==> config.mk <==
export PLATFORM = ihp-sg13g2
export DESIGN_NAME = seg7_scan_capture
export DESIGN_NICKNAME = d
export VERILOG_FILES = /design/src/rtl/seg7_scan_capture.sv
export SDC_FILE = /design/constraint.sdc
export NUM_CORES = 1
export LEC_CHECK = 0
export BUFFER_PORTS_ARGS = -buffer_cell sg13g2_buf_4
export CAP_MARGIN = 5
export CORE_ASPECT_RATIO = 0.75
export CORE_UTILIZATION = 35
export CTS_BUF_LIST = sg13g2_buf_16
export DETAILED_ROUTE_END_ITERATION = 16
export HOLD_SLACK_MARGIN = 0.12
export PLACE_DENSITY_LB_ADDON = 0.08
export SYNTH_ARGS = -nofsm -noshare
export SYNTH_HDL_FRONTEND = slang
export SYNTH_SLANG_ARGS = --single-unit
==> constraint.sdc <==
create_clock -name clk -period 1.2 [get_ports clk]
set_input_delay 0 -clock clk [delete_from_list [all_inputs] [get_ports clk]]
set_output_delay 0 -clock clk [all_outputs]
set_load 0.005 [all_outputs]
==> src/rtl/seg7_scan_capture.sv <==
// seg7_scan_capture: receive-side monitor for a scanned 7-seg bus.
// Qualifies digits by stability and rebuilds 4-digit frames.
module seg7_scan_capture #(
  parameter int STABLE_CYCLES = 16,
  parameter int TIMEOUT_W     = 18
) (
  input  logic        clk,
  input  logic        clr_n,
  input  logic [3:0]  an,
  input  logic [6:0]  a_to_g,
  output logic [15:0] digits,
  output logic [3:0]  blank,
  output logic [3:0]  err,
  output logic        frame_valid,
  output logic        stale
);

  localparam int CW = $clog2(STABLE_CYCLES + 1);
  localparam logic [CW-1:0] CNT_ONE  = CW'(1);
  localparam logic [CW-1:0] CNT_LAST = CW'(STABLE_CYCLES - 1);

  typedef enum logic [1:0] {
    IDLE  = 2'd0,
    TRACK = 2'd1,
    HOLD  = 2'd2
  } state_t;

  // registered bus copies
  logic [3:0] an_q;
  logic [6:0] seg_q;

  // tracker state
  state_t          state;
  logic [3:0]      ref_an;
  logic [6:0]      ref_seg;
  logic [CW-1:0]   cnt;

  // frame assembly
  logic [15:0]     sh_digits;
  logic [3:0]      sh_blank;
  logic [3:0]      sh_err;
  logic [3:0]      seen;
  logic [TIMEOUT_W-1:0] timer;

  // combinational helpers
  logic            strobe_ok;
  logic            same;
  logic            capture;
  logic            frame_now;
  logic [1:0]      slot;
  logic [3:0]      slot_oh;
  logic [3:0]      dec_val;
  logic            dec_blank;
  logic            dec_err;
  logic [3:0]      cap_mask;
  logic [TIMEOUT_W-1:0] timer_nx;

  // register the raw bus once before any decision
  always_ff @(posedge clk) begin
    if (!clr_n) begin
      an_q  <= 4'b0000;
      seg_q <= 7'b0000000;
    end else begin
      an_q  <= an;
      seg_q <= a_to_g;
    end
  end

  // strobe qualification and slot select
  always_comb begin
    strobe_ok = 1'b0;
    slot      = 2'd0;
    unique case (an_q)
      4'b1110: begin strobe_ok = 1'b1; slot = 2'd0; end
      4'b1101: begin strobe_ok = 1'b1; slot = 2'd1; end
      4'b1011: begin strobe_ok = 1'b1; slot = 2'd2; end
      4'b0111: begin strobe_ok = 1'b1; slot = 2'd3; end
      default: begin strobe_ok = 1'b0; slot = 2'd0; end
    endcase
    slot_oh = strobe_ok ? ~an_q : 4'b0000;
  end

  // active-low segment pattern back to a hex value
  always_comb begin
    dec_val   = 4'h0;
    dec_blank = 1'b0;
    dec_err   = 1'b0;
    case (seg_q)
      7'b0000001: dec_val = 4'h0;
      7'b1001111: dec_val = 4'h1;
      7'b0010010: dec_val = 4'h2;
      7'b0000110: dec_val = 4'h3;
      7'b1001100: dec_val = 4'h4;
      7'b0100100: dec_val = 4'h5;
      7'b0100000: dec_val = 4'h6;
      7'b0001111: dec_val = 4'h7;
      7'b0000000: dec_val = 4'h8;
      7'b0000100: dec_val = 4'h9;
      7'b0001000: dec_val = 4'hA;
      7'b1100000: dec_val = 4'hB;
      7'b0110001: dec_val = 4'hC;
      7'b1000010: dec_val = 4'hD;
      7'b0110000: dec_val = 4'hE;
      7'b0111000: dec_val = 4'hF;
      7'b1111111: dec_blank = 1'b1;
      default:    dec_err   = 1'b1;
    endcase
  end

  // capture fires on the 16th identical sample
  always_comb begin
    same      = ({an_q, seg_q} == {ref_an, ref_seg});
    capture   = (state == TRACK) && strobe_ok &&
                same && (cnt == CNT_LAST);
    frame_now = (seen == 4'b1111);
    cap_mask  = capture ? slot_oh : 4'b0000;
    if (frame_now) begin
      timer_nx = '0;
    end else if (&timer) begin
      timer_nx = timer;
    end else begin
      timer_nx = timer + 1'b1;
    end
  end

  // stability tracker FSM
  always_ff @(posedge clk) begin
    if (!clr_n) begin
      state   <= IDLE;
      ref_an  <= 4'b0000;
      ref_seg <= 7'b0000000;
      cnt     <= '0;
    end else begin
      unique case (state)
        IDLE: begin
          if (strobe_ok) begin
            state   <= TRACK;
            ref_an  <= an_q;
            ref_seg <= seg_q;
            cnt     <= CNT_ONE;
          end
        end
        TRACK: begin
          if (!strobe_ok) begin
            state <= IDLE;
          end else if (!same) begin
            ref_an  <= an_q;
            ref_seg <= seg_q;
            cnt     <= CNT_ONE;
          end else if (cnt == CNT_LAST) begin
            state <= HOLD;
            cnt   <= cnt + 1'b1;
          end else begin
            cnt <= cnt + 1'b1;
          end
        end
        HOLD: begin
          if (!strobe_ok) begin
            state <= IDLE;
          end else if (!same) begin
            state   <= TRACK;
            ref_an  <= an_q;
            ref_seg <= seg_q;
            cnt     <= CNT_ONE;
          end
        end
        default: begin
          state <= IDLE;
        end
      endcase
    end
  end

  // shadow slots and seen mask
  always_ff @(posedge clk) begin
    if (!clr_n) begin
      sh_digits <= 16'h0000;
      sh_blank  <= 4'b0000;
      sh_err    <= 4'b0000;
      seen      <= 4'b0000;
    end else begin
      if (capture) begin
        sh_digits[{slot, 2'b00} +: 4] <= dec_val;
        sh_blank[slot] <= dec_blank;
        sh_err[slot]   <= dec_err;
      end
      if (frame_now) begin
        seen <= cap_mask;
      end else begin
        seen <= seen | cap_mask;
      end
    end
  end

  // frame publish and stale timer
  always_ff @(posedge clk) begin
    if (!clr_n) begin
      digits      <= 16'h0000;
      blank       <= 4'b0000;
      err         <= 4'b0000;
      frame_valid <= 1'b0;
      timer       <= '0;
      stale       <= 1'b0;
    end else begin
      frame_valid <= frame_now;
      if (frame_now) begin
        digits <= sh_digits;
        blank  <= sh_blank;
        err    <= sh_err;
      end
      timer <= timer_nx;
      stale <= &timer_nx;
    end
  end

endmodule

### After elaboration in Yosys (flattened, before gate mapping)

Index checks and enable logic that the tools add are counted.

* register bits: 101
* latch bits: 0
* bits in writable memories: 0
* memory bits (read-only): 0
* input port bits: 13
* output and inout port bits: 26
* logic and storage cells: 111
* memories: 0

* add/sub/neg operators: 3
* $mul: 0
* divide/modulo/power cells: 0
* order comparisons: 2
* equal/unequal tests: 34
* shift-type cells: 2
* mux-type cells: 36
* bitwise gates (word level): 2
* reduce and logical (&&, ||, !) cells: 16

Operators with widths (count)
* case mux 4 bit (15 select lines): 1
* two-way mux 18 bit: 2
* AND reduction 18 bit: 2
* == test 7 x 6 -> 1 bit (second input constant): 5
* == test 7 bit (second input constant): 5
* two-way mux 5 bit: 5
* two-way mux 4 bit: 6
* two-way mux 7 bit: 3
* adder 18 x 1 -> 18 bit (second input constant): 1
* OR reduction 17 bit: 1
* bitwise mux 16 bit: 1
* == test 4 bit (second input constant): 4
* variable shift 4 x 6 -> 16 bit (first input constant): 1
* variable part select 4 x 6 -> 16 bit: 1
* case mux 5 bit (3 select lines): 1
* == test 7 x 3 -> 1 bit (second input constant): 2
* == test 7 x 4 -> 1 bit (second input constant): 2
* case mux 7 bit (2 select lines): 1
* two-way mux 2 bit: 6
* case mux 2 bit (3 select lines): 2
* == test 11 bit: 1
* inequality test 2 bit (second input constant): 5
* bitwise mux 4 bit: 2
* case mux 4 bit (2 select lines): 1
* other kinds (26): 34

### Logic depth before layout (Yosys ltp)

Gate-level depths: netlist (run 1).

* depth after elaboration: 9
* mapped depth: 9
* mapped depth without buffers: 6

### Worst setup path before layout (run 1)

OpenSTA, ideal clock, no wires.

* kind: flip-flop to flip-flop
* from: reg seg_q[6]
* to: reg sh_err[1]
* library setup time: 0.118 ns
* arrival: 1.182 ns
* data required time: 1.082 ns
* slack: -0.100 ns
* cell stages (with the launch flop): 9
* buffers on the path: 2
* period minus slack after synthesis: 1.300 ns
* cell sequence: dfrbpq_1 buf_8 xnor2_1 nand4_1 nor3_2 buf_8 and3_2 nand3_1 mux2_1

* word-level cells in the longest chain between the ends: 4
* elaborated cells between the ends (all ways): 23
* those cells by class: eq/ne (17); mux (2); reduce/logical (4)

Ends and longest elaborated chain
* start: declaration: line 30 `logic [6:0] seg_q;`
* start signal: assignment: line 65 `seg_q <= a_to_g;`
* == test 7 bit, or another cell as far along: line 88 `case (seg_q)`
* OR reduction 17 bit (no source line)
* two-way mux 1 bit: line 88
* bitwise mux 4 bit: line 185 `sh_err[slot] <= dec_err;`
* end signal: indexed assignment: line 185
* end: declaration: line 41 `logic [3:0] sh_err;`

Several ways; a longest one is shown, not always the timed one.
A chain may end at the register's enable or synchronous reset.

### Worst setup path after layout (run 1)

* from: reg seg_q[2]
* to: reg sh_digits[6]

* word-level cells in the longest chain between the ends: 4
* elaborated cells between the ends (all ways): 21
* those cells by class: eq/ne (15); shift (1); mux (2); reduce/logical (3)

Ends and longest elaborated chain
* == test 7 x 6 -> 1 bit, or another cell as far along: line 88
* case mux 4 bit (15 select lines): line 88
* variable part select 4 x 6 -> 16 bit: line 183 `sh_digits[{slot, 2'b00} +: 4] <= dec_val;`
* bitwise mux 16 bit: line 183
* end signal: indexed assignment: line 183
* end: declaration: line 39 `logic [15:0] sh_digits;`

Several ways; a longest one is shown, not always the timed one.

==> impl_results.md, run 1 <==
* Count leader, synth: dfrbpq_1
* Post-Route Skew at about 0.0058 ns
* Post-synth top area share at 53.2%
* Top cells by count, synth: 101 x dfrbpq_1, 65 x a21oi_1, 51 x nand2_1
* Gr ovfl total at 0
* Crit path kind: flop to flop
* Initial antenna violation count at 0
* Sequential area share after synthesis at 53.2%
* P per Cell Area at 638 nW/um2
* #FFs+latches synth at 101
* Yosys top cell by area: dfrbpq_1
* Area post-placement at 11300 um2
* Largest net degree at the start of global routing at 17
* Worst EP required at roughly 1.3 ns
* IO Pins at 39
* CP max FO at 8
* Warnings, synthesis at 1
* Post-DR vias/cell at 5.21
* Antenna Cells at 0
* Pre-CTS worst setup slack at -0.285 ns
* First-pass GRT wire length at 28100 um
* Die area at between 30000 and 40000 um2
* Reg area at 4970 um2
* Later-pin clock latency in the skew report at around 0.22 ns
* Drt first-iter violations at 133
* Leakage at a little under 900 nW
* Root Driver: buf_16
* Multi-input gate area at around 4000 um2
* Via Count at ~4.3k
* Hold Slack at 0.297 ns
* Critical path's slowest cell: dfrbpq_1
* Slew Limit Fails at 0
* Tapcells at 0
* Share of layout cells above drive strength 1 at about a fifth
* Slew margin rel. at 89.6%
* Peak supply drop at 10800 uV
* Htree depth at 4
* Setup crit start kind: flop
* Arr. time, crit path at 1.46 ns
* Clock sinks at 101
* Final setup violation count at slightly below 50
* Total track usage at roughly 6.2%
* Placeable Area at 25500 um2
* Least-Margin Pin Slew at 0.262 ns
* Fillcell total at 1471
* Status: complete, but fails checks
* Hold/Removal Path Class: flop to flop
* Hold Vio Cnt, Final at 0
* Final ANT Viol Nets at 0
* Worst-path clk slew at 0.03 ns
* Drt wl/cell at 21.3 um
* Drt drc at 0
* Site Rows at 36
* Number of global-route vias before repair at approximately 4.5k
* Area Growth Syn to Fin at 37.4%
* Mapped Cells at 530
* CTS max path bufs at 2
* Critical Path Max Stage Delay at 0.19 ns
* Main synth FF type: dfrbpq_1
* Fin crit period at between 1 and 1.5 ns
* Fmax at between 700 and 800 MHz
* Design area at ~13000 um2
* CTS tree: built
* Die W at 223 um
* Layout Utilization at approximately 50%
* Num CTS Buffers at 17
* Post-synth cell types at 33
* Syn Area/Cell at 17.5 um2
* Cells along the critical path: buf_2, buf_2, nor3_1, nand3b_1, a21oi_1, or3_1, nand2_1, a21oi_1
* CP Capture Type: flop
* Final worst slack at -0.174 ns
* HPWL after DPL at 13100 um
* Fin crit share at 114%
* Port Buffers at 38
* Mapped Area at a little over 9000 um2
* Main area contributors after synthesis: dfrbpq_1 53%, a21oi_1 6.3%, mux2_1 5.7%
* Max-fanout violation count at 1
* GPL Wtd Cong at ~0.46
* Post-Route WL at ~18000 um
* Layout Nets at 828
* Violated checks: max-fanout violations, negative setup slack
* Initial Util at between 30 and 40%
* # Max-Cap Violations at 0
* Vert. Die Dim at about 180 um
* TritonRoute pass-1 iters at 4
* Unrepaired setup endpoints after global routing: true
## critical path: cells and delay by family, from the launching register on
kind	cells	cell delay, ns
compound gates	2	0.19
buf+inv	2	0.26
flops	1	0.19
simple gates	4	0.60
## per-layer routing
layer	vias to the layer above	wire length (um)	GRT usage, %
Metal5	-	0	0
Metal4	0	266	0
Metal3	64	8220	10.5
Metal2	1896	9080	14.9
Metal1	2337	-	-
## registers in the layout (all words and copies together) (netlist names), 5 cells and up
register   flops
cnt            5
digits        16
ref_seg        7
seg_q          7
sh_digits     16
timer         18
## kinds of logic after synthesis
logic type	after synthesis	share of synthesized area (%)
multiplexers	29	5.66
XOR/XNOR	27	4.22
flip-flops	101	53.2
other	1	0.0781
buffers and inverters	59	6.03
AO/OA/AOI/OAI	93	9.52
AND/OR/NAND/NOR	220	21.3
## final cells by class
type,instances,area share [%]
flip-flops and latches,101,38.9
multi-input cells,369,31.3
repair buffers,213,17.1
clock buffers,17,6.04
tie cells,101,5.74
inverters,12,0.511
clock inverters,11,0.469
## power breakdown
part / switching, mW / internal [mW]
clock network: 1.06 / 2.07
registers: 0.0155 / 4.60
logic: 0.217 / 0.180
total: 1.29 / 6.85
## timing repair
item                       4_1_cts  5_1_grt
hold buffers                    13        0
hold endpoints to repair        15        0
resized for setup               18       54
setup buffers                    8       13
gates cloned                     0        0
pin swaps                       12       25
setup endpoints to repair       46       63
## stage by stage
| step | power (mW) | instances | TNS, ns |
|---|---|---|---|
| 3_5_place_dp | 4.98 | 764 | -8.95 |
| 2_1_floorplan | 4.86 | 630 | -0.730 |
| 3_3_place_gp | 4.98 | 764 | -8.58 |
| 4_1_cts | 8.18 | 813 | -6.99 |
| 5_1_grt | 8.38 | 824 | -11.67 |
| 6_report | 8.15 | 824 | -6.10 |
## final timing paths
path	start	end	slack, ns	depth (start not counted)
max	seg_q[2]$_SDFF_PN0_	sh_digits[6]$_SDFFE_PN0P_	-0.17	8
min	timer[17]$_SDFF_PN0_	timer[17]$_SDFF_PN0_	0.30	2
max reg2reg	seg_q[2]$_SDFF_PN0_	sh_digits[6]$_SDFFE_PN0P_	-0.17	8
min reg2reg	timer[17]$_SDFF_PN0_	timer[17]$_SDFF_PN0_	0.30	2
## cells in the final DEF, fill, tap and decap left out, drive strengths merged
master	count
dfrbpq	101
mux2	29
a21o	8
a221oi	1
nand3	11
or2	4
dlygate4sd3	13
and4	3
or3	5
nor3	14
o21ai	15
a22oi	4
nor2b	9
nor4	7
inv	23
nand2b	29
xor2	4
nand3b	3
and3	3
nor2	22
nand4	12
nand2	51
a21oi	65
tiehi	101
buf	217
xnor2	23
and2	47
(Power assumes the default switching activity.)
==> inputs of run 2 (changes only) <==
- CORE_ASPECT_RATIO: 0.75 -> 1.75
- PLACE_DENSITY: unset -> 0.63
- PLACE_DENSITY_LB_ADDON: 0.08 -> unset
- REMOVE_ABC_BUFFERS: unset -> 1
==> run 2 against run 1 <==
The run still ends with max-fanout violations, negative setup slack unresolved; fmax shrank 4.5%; via count grew 0.28%; cell area grew 0.88%; setup slack lost 0.065 ns; combinational power grew 4%; largest power group unchanged.
==> impl_results.md, run 2 (synthesis results as in run 1) <==
* Initial Util at 35.7% (-0.66 points)
* Biggest register: timer
* Site Rows at 56 (+56%)
* Post-DR vias/cell at 5.31 (+1.8%)
* WP buf/inv at 3 (+1)
* Port Buffers at 38 (unchanged)
* Die area at 39600 um2 (+0.85%)
* Via Count at 4309 (+0.28%)
* Fin crit period at 1.44 ns (+0.0651 ns)
* Drt wl/cell at 21.7 um (+1.6%)
* CTS max path bufs at 2 (unchanged)
* Crit path kind: flop to flop
* CTS tree: built
* Slew Limit Fails at 0 (unchanged)
* CP Capture Type: flop
* Critical path origin: ref_seg[5]$_SDFFE_PN0P_
* Final ANT Viol Nets at 0 (unchanged)
* Post-Route WL at 17600 um (+0.15%)
* Drt drc at 0 (unchanged)
* Post-Route Skew at 0.00901 ns (+0.00316 ns)
* IO Pins at 39 (unchanged)
* Worst r2r src: ref_seg[5]$_SDFFE_PN0P_
* Layout Utilization at 49.5% (-0.47 points)
* Root Driver: buf_16
* Vert. Die Dim at 251 um (+42%)
* Cells along the critical path: xnor2_1, nand4_1, buf_2, nor3_2, buf_1, and3_2, buf_2, nand2_2, mux2_1
* Hold Slack at 0.294 ns (-0.00349 ns)
* Worst-path clk slew at 0.03 ns (about the same)
* Least-Margin Pin Slew at 0.250 ns (-0.0117 ns)
* Most frequent CP cell: buf_2
* Hold/Removal Path Class: flop to flop
* Later-pin clock latency in the skew report at 0.22 ns (about the same)
* Metal2 wire length at 10900 um (+20%)
* Setup crit start kind: flop
* Gr ovfl total at 0 (unchanged)
* DR WL Metal4 at 928 um (+250%)
* Final setup violation count at 46 (-6.1%)
* Fin crit share at 120% (+5.4 points)
* Status: complete, but fails checks
* Placeable Area at 26000 um2 (+1.8%)
* Htree depth at 4 (unchanged)
* Final worst slack at -0.239 ns (-0.0651 ns)
* Fmax at 695 MHz (-4.5%)
* Total track usage at 6.19% (-0.053 points)
* Initial antenna violation count at 0 (unchanged)
* TritonRoute pass-1 iters at 4 (unchanged)
* Unrepaired setup endpoints after global routing: true
* Max-fanout violation count at 1 (unchanged)
* GPL Wtd Cong at 0.493 (+6.0%)
* Peak supply drop at 16100 uV (+49%)
* Largest net degree at the start of global routing at 17 (unchanged)
* Worst EP required at 1.30 ns (about the same)
* P per Cell Area at 629 nW/um2 (-1.3%)
* Hold wc startpoint: timer[17]$_SDFF_PN0_
* Largest regs: timer (18), digits (16), sh_digits (16)
* Clock sinks at 101 (unchanged)
* Arr. time, crit path at 1.54 ns (+0.08 ns)
* # Max-Cap Violations at 0 (unchanged)
* Share of layout cells above drive strength 1 at 21.7% (+2.5 points)
* Leakage at 904 nW (+3.3%)
* Slew margin rel. at 90.0% (+0.47 points)
* Number of global-route vias before repair at 4334 (-3.7%)
* Tapcells at 0 (unchanged)
* DR WL Metal3 at 5730 um (-30%)
* HPWL after DPL at 13100 um (+0.10%)
* Area Growth Syn to Fin at 38.6%
* Critical path's slowest cell: dfrbpq_2
* Commonest non-fill, non-tap cell in the layout: tiehi
* Layout Nets at 816 (-1.4%)
* Max FFs per register at 18 (unchanged)
* CP top delay family: simple AND/OR/NAND/NOR gates
* Antenna Cells at 0 (unchanged)
* Critical Path Max Stage Delay at 0.19 ns (about the same)
* Die W at 158 um (-29%)
* Violated checks: max-fanout violations, negative setup slack
* Num CTS Buffers at 17 (unchanged)
* Commonest cells after routing, fill and taps aside: 101 x tiehi, 100 x buf_1, 90 x dfrbpq_1
* Hold Vio Cnt, Final at 0 (unchanged)
* Drt first-iter violations at 192 (+44%)
* CP max FO at 5 (-3)
* First-pass GRT wire length at 28000 um (-0.36%)
run 2: changes by cell type in the layout (fill, tap and decap cells not counted), sizes merged:
cell	before	now
buf	217	200
dlygate4sd3	13	18
run 2: repair_timing:
item	in CTS	in global routing
hold endpoints to repair	18	0
pin swaps	45	34
endpoints found under the setup margin	55	70
gates resized for setup	62	53
setup buffers	12	20
hold buffers	18	0
run 2: cell type report:
cell class	count	area, um2
Timing Repair Buffer	201	2220
Sequential cell	101	4970
Multi-Input combinational cell	369	4070
Inverter	12	65.3
Clock buffer	17	771
Tie cell	101	733
Clock inverter	11	59.9
Fill cell	1498	13100
run 2: worst paths after layout:
check,endpoint,slack (ns),cells past startpoint
min,timer[17]$_SDFF_PN0_,0.29,2
min reg2reg,timer[17]$_SDFF_PN0_,0.29,2
max,sh_err[0]$_SDFFE_PN0P_,-0.24,9
max reg2reg,sh_err[0]$_SDFFE_PN0P_,-0.24,9
run 2: per-stage QoR:
stage	total power, mW	worst slack [ns]	std cells	cell area, um2	setup TNS (ns)
6_report	8.11	-0.239	812	12900	-7.98
5_1_grt	8.34	-0.302	812	12900	-11.46
4_1_cts	8.14	-0.146	793	12500	-4.38
3_5_place_dp	4.96	-0.284	737	11000	-9.20
3_3_place_gp	4.96	-0.253	737	11000	-8.12
2_1_floorplan	4.81	-1.13	583	9530	-47.32
run 2: power by group:
group,internal (mW),switching [mW]
combinational,0.196,0.219
sequential,4.60,0.0172
clock,2.07,1.01
total,6.87,1.24
run 2: tightest hold or removal path, delay by kind of cell, from the launching register on:
kind	cells	cell delay [ns]
simple gates	1	0.03
flops	1	0.18
compound gates	1	0.05
run 2: per-layer routing:
layer,track usage [%],part of all wire (%),vias up
Metal3,7.54,33,134
Metal2,17.8,62,1859
Metal4,0.435,5.3,4
Metal1,-,-,2312
Metal5,0,0.057,-
==> inputs of run 3 (changes only) <==
- TNS_END_PERCENT: unset -> 50
==> run 3 against run 2 <==
The flow still finishes with violations (max-fanout violations, negative setup slack); first-iteration DRC count down 19%; combinational power down 2%; utilization down 0.54 points; critical path type unchanged; critical endpoint is now ref_seg[3]$_SDFFE_PN0P_; highest routed layer unchanged.
==> impl_results.md, run 3 (synthesis results as in run 1) <==
* Status: complete, but fails checks
* Violated checks: max-fanout violations, negative setup slack
* CTS max path bufs at 2 (unchanged)
* Final ANT Viol Nets at 0 (unchanged)
* Drt wl/cell at 21.7 um (about the same)
* Later-pin clock latency in the skew report at 0.22 ns (about the same)
* Fin crit period at 1.44 ns (+0.00142 ns)
* Area Growth Syn to Fin at 37.1%
* Worst-path clk slew at 0.03 ns (about the same)
* Max FFs per register at 18 (unchanged)
* Setup crit start kind: flop
* Port Buffers at 38 (unchanged)
* Largest net degree at the start of global routing at 17 (unchanged)
* Htree depth at 4 (unchanged)
* Num CTS Buffers at 17 (unchanged)
* CTS tree: built
* Post-Route WL at 17300 um (-1.8%)
* First-pass GRT wire length at 28000 um (-0.10%)
* Peak supply drop at 16100 uV (+0.11%)
* Top layer used by detailed routing: Metal5
* Antenna Cells at 0 (unchanged)
* Vert. Die Dim at 251 um (unchanged)
* R2r worst-path depth at 9 (unchanged)
* Hold wc startpoint: timer[17]$_SDFF_PN0_
* DR WL Metal3 at 5680 um (-0.87%)
* Post-DR vias/cell at 5.32 (+0.30%)
* CP Capture Type: flop
* Post-route total power at 8.10 mW (about the same)
* Unrepaired setup endpoints after global routing: true
* Placeable Area at 26000 um2 (unchanged)
* Final worst slack at -0.240 ns (-0.00142 ns)
* Post-Route Skew at 0.00925 ns (+0.000247 ns)
* CP max FO at 6 (+1)
* Via Count at 4242 (-1.6%)
* Hold Vio Cnt, Final at 0 (unchanged)
* Drt first-iter violations at 155 (-19%)
* HPWL after DPL at 13100 um (unchanged)
* Layout Nets at 801 (-1.8%)
* Arr. time, crit path at 1.53 ns (about the same)
* Pre-CTS worst setup slack at -0.284 ns (unchanged)
* Worst EP required at 1.29 ns (about the same)
* WHS Endpoint: timer[17]$_SDFF_PN0_
* Metal2 wire length at 10600 um (-2.7%)
* Biggest register: timer
* Design area at 12700 um2 (-1.1%)
* Initial antenna violation count at 0 (unchanged)
* GPL Wtd Cong at 0.493 (unchanged)
* IO Pins at 39 (unchanged)
* DR WL Metal4 at 953 um (+2.7%)
* Drt drc at 0 (unchanged)
* Initial Util at 35.7% (unchanged)
* Fmax at 694 MHz (about the same)
* Number of global-route vias before repair at 4320 (-0.32%)
* Commonest non-fill, non-tap cell in the layout: tiehi
* Fin crit share at 120% (about the same)
* Commonest cells after routing, fill and taps aside: 101 x tiehi, 91 x dfrbpq_1, 87 x buf_1
* Gr ovfl total at 0 (unchanged)
* Total track usage at 6.19% (about the same)
* # Max-Cap Violations at 0 (unchanged)
* Slew margin rel. at 87.2% (-2.9 points)
* Max-fanout violation count at 1 (unchanged)
* Leakage at 913 nW (+1.0%)
* Hold depth at 2 (unchanged)
* Largest regs: timer (18), digits (16), sh_digits (16)
* Crit path kind: flop to flop
* Share of layout cells above drive strength 1 at 21.1% (-0.60 points)
* Least-Margin Pin Slew at 0.322 ns (+0.0718 ns)
* Die area at 39600 um2 (unchanged)
* Reg-to-Reg End: ref_seg[3]$_SDFFE_PN0P_
* Root Driver: buf_16
* Tapcells at 0 (unchanged)
* Setup_tns at -8.24 ns (-0.263 ns)
* Clock sinks at 101 (unchanged)
* Hold/Removal Path Class: flop to flop
* Reg2reg setup slack at -0.24 ns (about the same)
* TritonRoute pass-1 iters at 4 (unchanged)
* Slew Limit Fails at 0 (unchanged)
* P per Cell Area at 636 nW/um2 (+1.0%)
* Worst r2r src: ref_seg[2]$_SDFFE_PN0P_
* Layout Utilization at 49.0% (-0.54 points)
* Site Rows at 56 (unchanged)
* Area post-placement at 11000 um2 (unchanged)
* Final setup violation count at 46 (unchanged)
* Die W at 158 um (unchanged)
-- run 3: cell types whose count changed in the layout (fill, tap and decap cells not counted), moves of 2 or more --
cell	change
buf_1	-13
buf_4	-2
nand2_1	+2
nand2_2	-2
-- run 3: repair_timing --
action | 4_1_cts | 5_1_grt
gates cloned | 0 | 0
endpoints found under the setup margin | 55 | 70
resized for setup | 61 | 48
setup buffers | 11 | 5
hold buffers | 18 | 0
pin swaps | 45 | 24
endpoints found under the hold margin | 18 | 0
-- run 3: layer usage --
metal | up-vias | GRT usage, %
Metal5 | - | 0
Metal3 | 133 | 7.53
Metal4 | 3 | 0.368
Metal2 | 1819 | 17.9
Metal1 | 2287 | -
-- run 3: layout make-up --
type / instances / area, um2
Multi-Input combinational cell: 369 / 4040
Sequential cell: 101 / 4970
Timing Repair Buffer: 186 / 2110
Clock buffer: 17 / 771
Inverter: 12 / 65.3
Fill cell: 1499 / 13300
Clock inverter: 11 / 59.9
Tie cell: 101 / 733
-- run 3: worst max-delay path, stage by stage (launching register included) --
cell      delay (ns)
dfrbpq_2        0.19
xnor2_1         0.13
nand4_1         0.21
buf_1           0.13
nor4_2          0.18
nor4_2          0.12
buf_8           0.10
buf_8           0.07
nand2b_1        0.11
a21oi_2         0.07
-- run 3: worst max-delay path by stage --
stage,endpoint,start,slack [ns]
floorplan,timer[7]$_SDFF_PN0_,seen[3]$_SDFF_PN0_,-1.13
global placement,sh_err[3]$_SDFFE_PN0P_,an_q[2]$_SDFF_PN0_,-0.25
detailed placement,sh_blank[3]$_SDFFE_PN0P_,an_q[1]$_SDFF_PN0_,-0.28
CTS,cnt[3]$_SDFFE_PN0P_,seg_q[2]$_SDFF_PN0_,-0.15
global route,ref_seg[3]$_SDFFE_PN0P_,ref_seg[2]$_SDFFE_PN0P_,-0.32
finish,ref_seg[3]$_SDFFE_PN0P_,ref_seg[2]$_SDFFE_PN0P_,-0.24
-- run 3: per-stage QoR --
step / std cells / hold WS [ns]
global route: 797 / 0.299
global placement: 737 / 0.158
finish: 797 / 0.294
CTS: 792 / 0.296
detailed placement: 737 / 0.157
floorplan: 583 / 0.0863
-- run 3: report_power, final --
group	internal, mW	switching, mW	total [mW]
clock network	2.07	1.01	3.08
logic	0.192	0.216	0.408
registers	4.60	0.0164	4.62
total	6.86	1.24	8.10
